File: src/rtl/branch_sequencer_pkg.sv
// Shared widths and state encoding for the instruction fetch sequencer.
package branch_sequencer_pkg;
  localparam int PC_W    = 10;
  localparam int INSTR_W = 32;

  typedef enum logic [2:0] {
    IDLE   = 3'd0,
    FETCH  = 3'd1,
    HOLD   = 3'd2,
    DRAIN  = 3'd3,
    HALTED = 3'd4
  } seq_state_e;
endpackage

File: src/rtl/branch_sequencer_if.sv
// Fetch, decode-handoff and branch-redirect signals between the sequencer and its neighbours.
interface branch_sequencer_if;
  import branch_sequencer_pkg::*;

  logic               imem_req;
  logic [PC_W-1:0]    imem_addr;
  logic               imem_ack;
  logic [INSTR_W-1:0] imem_data;
  logic               instr_valid;
  logic [INSTR_W-1:0] instr_out;
  logic [PC_W-1:0]    instr_pc;
  logic               dec_ready;
  logic               br_valid;
  logic               br_taken;
  logic [PC_W-1:0]    br_target;
  logic               halt;
  logic               flush;
  logic               halted;

  modport master (
    output imem_req, imem_addr, instr_valid, instr_out, instr_pc, flush, halted,
    input  imem_ack, imem_data, dec_ready, br_valid, br_taken, br_target, halt
  );

  modport slave (
    input  imem_req, imem_addr, instr_valid, instr_out, instr_pc, flush, halted,
    output imem_ack, imem_data, dec_ready, br_valid, br_taken, br_target, halt
  );
endinterface

File: src/rtl/branch_sequencer.sv
// Fetch sequencer: one outstanding imem request, single-entry decode holding register,
// branch redirect with drain of an in-flight fetch, and a sticky halt.
module branch_sequencer
  import branch_sequencer_pkg::*;
#(
  parameter logic [PC_W-1:0] RESET_PC = 10'd0
) (
  input  logic               clk,
  input  logic               rst_n,
  branch_sequencer_if.master bus
);

  seq_state_e         state;
  logic [PC_W-1:0]    pc;
  logic [PC_W-1:0]    tgt;
  logic [PC_W-1:0]    instrPc;
  logic [INSTR_W-1:0] instrOut;
  logic               imemReq;
  logic               instrValid;
  logic               flushQ;
  logic               haltedQ;
  logic               redirect;

  assign redirect = bus.br_valid & bus.br_taken;

  always_ff @(posedge clk or negedge rst_n) begin
    if (!rst_n) begin
      state      <= IDLE;
      pc         <= RESET_PC;
      tgt        <= '0;
      instrPc    <= '0;
      instrOut   <= '0;
      imemReq    <= 1'b0;
      instrValid <= 1'b0;
      flushQ     <= 1'b0;
      haltedQ    <= 1'b0;
    end else begin
      flushQ <= 1'b0;
      case (state)
        IDLE: begin
          state   <= FETCH;
          imemReq <= 1'b1;
        end
        FETCH: begin
          if (redirect) begin
            flushQ <= 1'b1;
            // Data arriving with the redirect is wrong-path; refetch right away.
            if (bus.imem_ack) begin
              pc <= bus.br_target;
            end else begin
              tgt   <= bus.br_target;
              state <= DRAIN;
            end
          end else if (bus.imem_ack) begin
            instrOut   <= bus.imem_data;
            instrPc    <= pc;
            pc         <= pc + 1'b1;
            instrValid <= 1'b1;
            imemReq    <= 1'b0;
            state      <= HOLD;
          end
        end
        HOLD: begin
          if (redirect) begin
            flushQ     <= 1'b1;
            instrValid <= 1'b0;
            pc         <= bus.br_target;
            imemReq    <= 1'b1;
            state      <= FETCH;
          end else if (bus.dec_ready) begin
            instrValid <= 1'b0;
            if (bus.halt) begin
              haltedQ <= 1'b1;
              state   <= HALTED;
            end else begin
              imemReq <= 1'b1;
              state   <= FETCH;
            end
          end
        end
        DRAIN: begin
          // The old request stays on the bus until memory answers; its data is dropped.
          if (redirect) begin
            flushQ <= 1'b1;
            tgt    <= bus.br_target;
          end
          if (bus.imem_ack) begin
            pc    <= redirect ? bus.br_target : tgt;
            state <= FETCH;
          end
        end
        HALTED: ;
        default: state <= IDLE;
      endcase
    end
  end

  assign bus.imem_req    = imemReq;
  assign bus.imem_addr   = pc;
  assign bus.instr_valid = instrValid;
  assign bus.instr_out   = instrOut;
  assign bus.instr_pc    = instrPc;
  assign bus.flush       = flushQ;
  assign bus.halted      = haltedQ;

endmodule
File: src/flat_wrapper.sv
// flat-port wrapper written by rule: the top's interface ports become plain ports
module branch_sequencer_flat import branch_sequencer_pkg::*;
#(
  parameter logic [PC_W-1:0] RESET_PC = 10'd0
)
  (clk, rst_n, bus_imem_req, bus_imem_addr, bus_instr_valid, bus_instr_out, bus_instr_pc, bus_flush, bus_halted, bus_imem_ack, bus_imem_data, bus_dec_ready, bus_br_valid, bus_br_taken, bus_br_target, bus_halt);
  branch_sequencer_if bus_i ();
  input  logic clk;
  input  logic rst_n;
  output wire logic [$bits(bus_i.imem_req)-1:0] bus_imem_req;
  output wire logic [$bits(bus_i.imem_addr)-1:0] bus_imem_addr;
  output wire logic [$bits(bus_i.instr_valid)-1:0] bus_instr_valid;
  output wire logic [$bits(bus_i.instr_out)-1:0] bus_instr_out;
  output wire logic [$bits(bus_i.instr_pc)-1:0] bus_instr_pc;
  output wire logic [$bits(bus_i.flush)-1:0] bus_flush;
  output wire logic [$bits(bus_i.halted)-1:0] bus_halted;
  input wire logic [$bits(bus_i.imem_ack)-1:0] bus_imem_ack;
  input wire logic [$bits(bus_i.imem_data)-1:0] bus_imem_data;
  input wire logic [$bits(bus_i.dec_ready)-1:0] bus_dec_ready;
  input wire logic [$bits(bus_i.br_valid)-1:0] bus_br_valid;
  input wire logic [$bits(bus_i.br_taken)-1:0] bus_br_taken;
  input wire logic [$bits(bus_i.br_target)-1:0] bus_br_target;
  input wire logic [$bits(bus_i.halt)-1:0] bus_halt;
  assign bus_imem_req = bus_i.imem_req;
  assign bus_imem_addr = bus_i.imem_addr;
  assign bus_instr_valid = bus_i.instr_valid;
  assign bus_instr_out = bus_i.instr_out;
  assign bus_instr_pc = bus_i.instr_pc;
  assign bus_flush = bus_i.flush;
  assign bus_halted = bus_i.halted;
  assign bus_i.imem_ack = bus_imem_ack;
  assign bus_i.imem_data = bus_imem_data;
  assign bus_i.dec_ready = bus_dec_ready;
  assign bus_i.br_valid = bus_br_valid;
  assign bus_i.br_taken = bus_br_taken;
  assign bus_i.br_target = bus_br_target;
  assign bus_i.halt = bus_halt;
  branch_sequencer #(.RESET_PC(RESET_PC)) u_core (.clk(clk), .rst_n(rst_n), .bus(bus_i));
endmodule
File: config.mk
export PLATFORM = ihp-sg13g2
export DESIGN_NAME = branch_sequencer_flat
export DESIGN_NICKNAME = d
export VERILOG_FILES = /design/src/rtl/branch_sequencer_pkg.sv /design/src/rtl/branch_sequencer_if.sv /design/src/rtl/branch_sequencer.sv /design/src/flat_wrapper.sv
export SDC_FILE = /design/constraint.sdc
export NUM_CORES = 1
export LEC_CHECK = 0
export ABC_AREA = 1
export ABC_CLOCK_PERIOD_IN_PS = 1300
export BUFFER_PORTS_ARGS = -buffer_cell sg13g2_buf_4
export CELL_PAD_IN_SITES_DETAIL_PLACEMENT = 0
export CELL_PAD_IN_SITES_GLOBAL_PLACEMENT = 2
export CORE_MARGIN = 20
export CORE_UTILIZATION = 31
export DETAILED_ROUTE_END_ITERATION = 10
export PLACE_DENSITY = 0.81
export SYNTH_ARGS = -nofsm -noshare
export SYNTH_HDL_FRONTEND = slang
export SYNTH_SLANG_ARGS = --single-unit
File: constraint.sdc
create_clock -name clk -period 1.3 [get_ports clk]
set_clock_uncertainty 0.05 [all_clocks]
set_input_delay 0.195 -clock clk [delete_from_list [all_inputs] [get_ports clk]]
set_output_delay 0.195 -clock clk [all_outputs]
set_load 0.05 [all_outputs]
==> results.sh <==
export IMPL_r2r_start="u_core.state[0]$_DFFE_PN0P_"
export IMPL_crit_type="reg2reg"
export IMPL_layout_setup_ws_ps=71.9
export IMPL_yosys_warnings=1
export IMPL_via_per_inst=5.59
export IMPL_cellPowerDensity_mw_per_mm2=1370
export IMPL_cp_common_cell="nor2_1"
export IMPL_worstPathRequired_ps=1420
export IMPL_hold_depth=2
export IMPL_syn2layout_area_growth_pct=46.8
export IMPL_cap_violations=0
export IMPL_finalHoldViolations=0
export IMPL_path_cells="inv_1 -> nor2_1 -> nand2_1 -> buf_1 -> o21ai_1 -> nand2_2 -> inv_4 -> buf_8 -> nor2_1 -> a21oi_1"
export IMPL_grt_use_total_pct=5.89
export IMPL_n_tap_cell=0
export IMPL_synth_net_count=384
export IMPL_p_leak_nw=703
export IMPL_gr_total_overflow=0
export IMPL_grt_start_max_net_pins=17
export IMPL_clockRootBuffer="buf_8"
export IMPL_cp_end_kind="register"
export IMPL_max_stage_delay_ps=180
export IMPL_clockBufferDepth=2
export IMPL_multi_input_area_mm2=0.00229
export IMPL_switchingPower_mw=3.96
export IMPL_initial_utilization_pct=31.9
export IMPL_rsz0062_at_grt="yes"
export IMPL_grt_pass1_vias=3233
export IMPL_holdCritPathClass="in2reg"
export IMPL_cts_hold_buffers=0
export IMPL_final_nets=552
export IMPL_clk_latency_ps=290
export IMPL_fin_crit_ps=1230
export IMPL_synth_distinct_cells=28
export IMPL_timing_rr_end="u_core.tgt[0]$_DFFE_PN0P_"
export IMPL_core_mm2=0.0189
export IMPL_finalSetupViolations=0
export IMPL_die_area_mm2=0.0321
export IMPL_tightest_slew_ps=203
export IMPL_cts_buffers=17
export IMPL_start_kind="register"
export IMPL_remaining_drc_errors=0
export IMPL_ant_nets=0
export IMPL_rows=36
export IMPL_drt_pass1_iter_count=4
export IMPL_nFillCells=1111
export IMPL_slew_viol_final=0
export IMPL_worst_hold_startpoint="bus_imem_data[19]"
export IMPL_clock_sinks=69
export IMPL_reg2reg_slack_ps=70
export IMPL_io_pins=105
export IMPL_critPathMaxFanout=8
export IMPL_gp_congestion=0.479
export IMPL_worst_hold_path_endpoint="u_core.bus.instr_out[19]$_DFFE_PN0P_"
export IMPL_antenna_found_initial=0
export IMPL_regArea_mm2=0.00339
export IMPL_drv_fanout=1
export IMPL_syn_area_per_cell_um2=18.0
export IMPL_vias=2885
export IMPL_synth_seq_cells=69
export IMPL_pre_cts_ws_ps=-20.2
export IMPL_grt_pass1_wl_um=20800
export IMPL_first_iter_violations=112
export IMPL_synth_cells=335
export IMPL_cts_htree_levels=4
export IMPL_arrival_ps=1340
export IMPL_finalWirelength_um=13800
export IMPL_p_int_mw=8.15
export IMPL_switching_share_pct=32.7
export IMPL_die_x_um=179
export IMPL_die_height_um=179
export IMPL_rr_worst_depth=10
export IMPL_p_seq_share_pct=38.7
export IMPL_cts_reportedPaths_clkPinSlew_ps=30
export IMPL_yosysSeqAreaShare_pct=56.2
export IMPL_syn_area_mm2=0.00601
export IMPL_cts_tree="built"
export IMPL_io_buffers=104
export IMPL_final_core_util_pct=46.8
export IMPL_p_comb_share_pct=39.2
export IMPL_routedWlPerCell_um=26.7
export IMPL_n_antenna_cell=0
export IMPL_drive_gt1_share_pct=34.7
export IMPL_fin_crit_sh_pct=94.5
export IMPL_fmax_ghz=0.814
export IMPL_power_frac_clock_pct=22.0
export IMPL_peakVddDrop_uv=9140
export IMPL_relSlewSlack_pct=91.9
export IMPL_dp_hpwl_um=11200
export IMPL_cp_slowest_cell="dfrbpq_1"
export IMPL_violations="max-fanout violations"
export IMPL_status="finished, violations left"
==> power by group through the flow <==
stage / Sequential [mW] / Clock [mW] / Combinational [mW]
floorplan: 6.00 / 0 / 1.58
global placement: 4.71 / 0 / 4.64
detailed placement: 4.73 / 0 / 4.67
CTS: 4.71 / 2.72 / 4.70
global route: 4.78 / 2.81 / 5.11
finish: 4.69 / 2.67 / 4.75
==> flip-flops by register name, indices dropped and copies added, names as in the netlist <==
name and count:
u_core.state 3, u_core.bus.imem_addr 10, u_core.bus.flush 1, u_core.tgt 10, u_core.bus.instr_out 32, u_core.bus.instr_valid 1
u_core.bus.imem_req 1, u_core.bus.halted 1, u_core.bus.instr_pc 10
==> final cells by class <==
cell class	count	area share [%]
clock buffer	21	8.81
inverter	35	2.32
sequential	69	38.4
clock inverter	11	0.678
timing repair buffer	163	23.9
multi-input combinational	217	25.9
==> worst max-delay path by stage <==
stage	from	end	slack, ps	depth (start not counted)
global placement	bus_br_taken	u_core.bus.imem_addr[8]$_DFFE_PN0P_	40	9
finish	u_core.state[0]$_DFFE_PN0P_	u_core.tgt[0]$_DFFE_PN0P_	70	10
CTS	u_core.state[0]$_DFFE_PN0P_	u_core.bus.instr_pc[1]$_DFFE_PN0P_	20	11
floorplan	u_core.bus.imem_addr[0]$_DFFE_PN0P_	u_core.bus.imem_addr[9]$_DFFE_PN0P_	30	11
detailed placement	u_core.state[0]$_DFFE_PN0P_	u_core.bus.instr_out[18]$_DFFE_PN0P_	-20	9
global route	u_core.bus.imem_addr[0]$_DFFE_PN0P_	u_core.bus.imem_addr[9]$_DFFE_PN0P_	-40	11
==> cells by family after synthesis <==
kind of cell | count (synthesis) | synth area share, %
AO/OA/AOI/OAI | 81 | 13.7
buffers and inverters | 49 | 6.40
flip-flops | 69 | 56.2
multiplexers | 32 | 9.65
AND/OR/NAND/NOR | 104 | 14.0
==> placed cells by master (no fill, tap or decap), types with 3 or more instances in the layout <==
cell	instances
a21o_1	8
a21oi_1	37
a21oi_2	3
a221oi_1	7
a22oi_1	7
and2_1	6
buf_1	33
buf_16	16
buf_2	18
buf_4	110
buf_8	7
dfrbpq_1	64
dfrbpq_2	5
inv_1	40
inv_2	5
mux2_1	32
nand2_1	34
nand2_2	6
nand3_1	11
nor2_1	28
nor2_2	6
nor2b_1	4
o21ai_1	19
==> worst max-delay path, delay by kind of cell (launching register included) <==
family / cells / cell delay, ps
AOI/OAI and AO/OA: 2 / 220
buffers and inverters: 4 / 310
and+or+nand+nor: 4 / 340
DFF: 1 / 180
==> layer usage <==
| metal | track usage, % | routed length [um] | up-vias |
|---|---|---|---|
| Metal1 | - | - | 1546 |
| Metal2 | 13.0 | 6490 | 1322 |
| Metal3 | 10.8 | 7160 | 17 |
| Metal4 | 0 | 103 | 0 |
| Metal5 | 0 | 0 | - |
==> stage by stage <==
stage | power (mW) | cell area [um2] | TNS [ps] | hold WS, ps | instances
floorplan | 7.58 | 6020 | 0 | 218 | 335
global placement | 9.35 | 7880 | 0 | 230 | 481
detailed placement | 9.40 | 7880 | -117 | 237 | 481
CTS | 12.1 | 8720 | 0 | 24.9 | 513
global route | 12.7 | 8830 | -164 | 22.5 | 516
finish | 12.1 | 8830 | 0 | 43.9 | 516
==> repair_timing <==
| action | CTS | global route |
|---|---|---|
| pin swaps | 0 | 6 |
| setup endpoints to repair | 8 | 60 |
| gates resized for setup | 1 | 26 |
| setup buffers | 0 | 3 |
==> Yosys cell counts <==
| master | instances | share of area, % |
|---|---|---|
| nor4_1 | 2 | 0.36 |
| and2_1 | 6 | 0.91 |
| a21o_1 | 8 | 1.7 |
| nor2b_1 | 4 | 0.60 |
| buf_8 | 4 | 1.6 |
| inv_2 | 3 | 0.36 |
| nand3_1 | 11 | 1.7 |
| nand3b_1 | 1 | 0.21 |
| nor2_2 | 2 | 0.36 |
| inv_1 | 31 | 2.8 |
| nor2_1 | 32 | 3.9 |
| mux2_1 | 32 | 9.7 |
| buf_2 | 5 | 0.75 |
| nand2_1 | 37 | 4.5 |
| dfrbpq_1 | 69 | 56 |
| nor3_2 | 1 | 0.27 |
| o21ai_1 | 19 | 2.9 |
| buf_1 | 4 | 0.48 |
| nor3_1 | 3 | 0.45 |
| a21oi_1 | 38 | 5.7 |
| a21oi_2 | 2 | 0.48 |
| inv_4 | 1 | 0.18 |
| nand2b_1 | 1 | 0.15 |
| a22oi_1 | 7 | 1.3 |
| nand2_2 | 3 | 0.54 |
| a221oi_1 | 7 | 1.7 |
| nand4_1 | 1 | 0.18 |
| buf_4 | 1 | 0.24 |
Note: power is estimated with default switching activity, not from simulation.
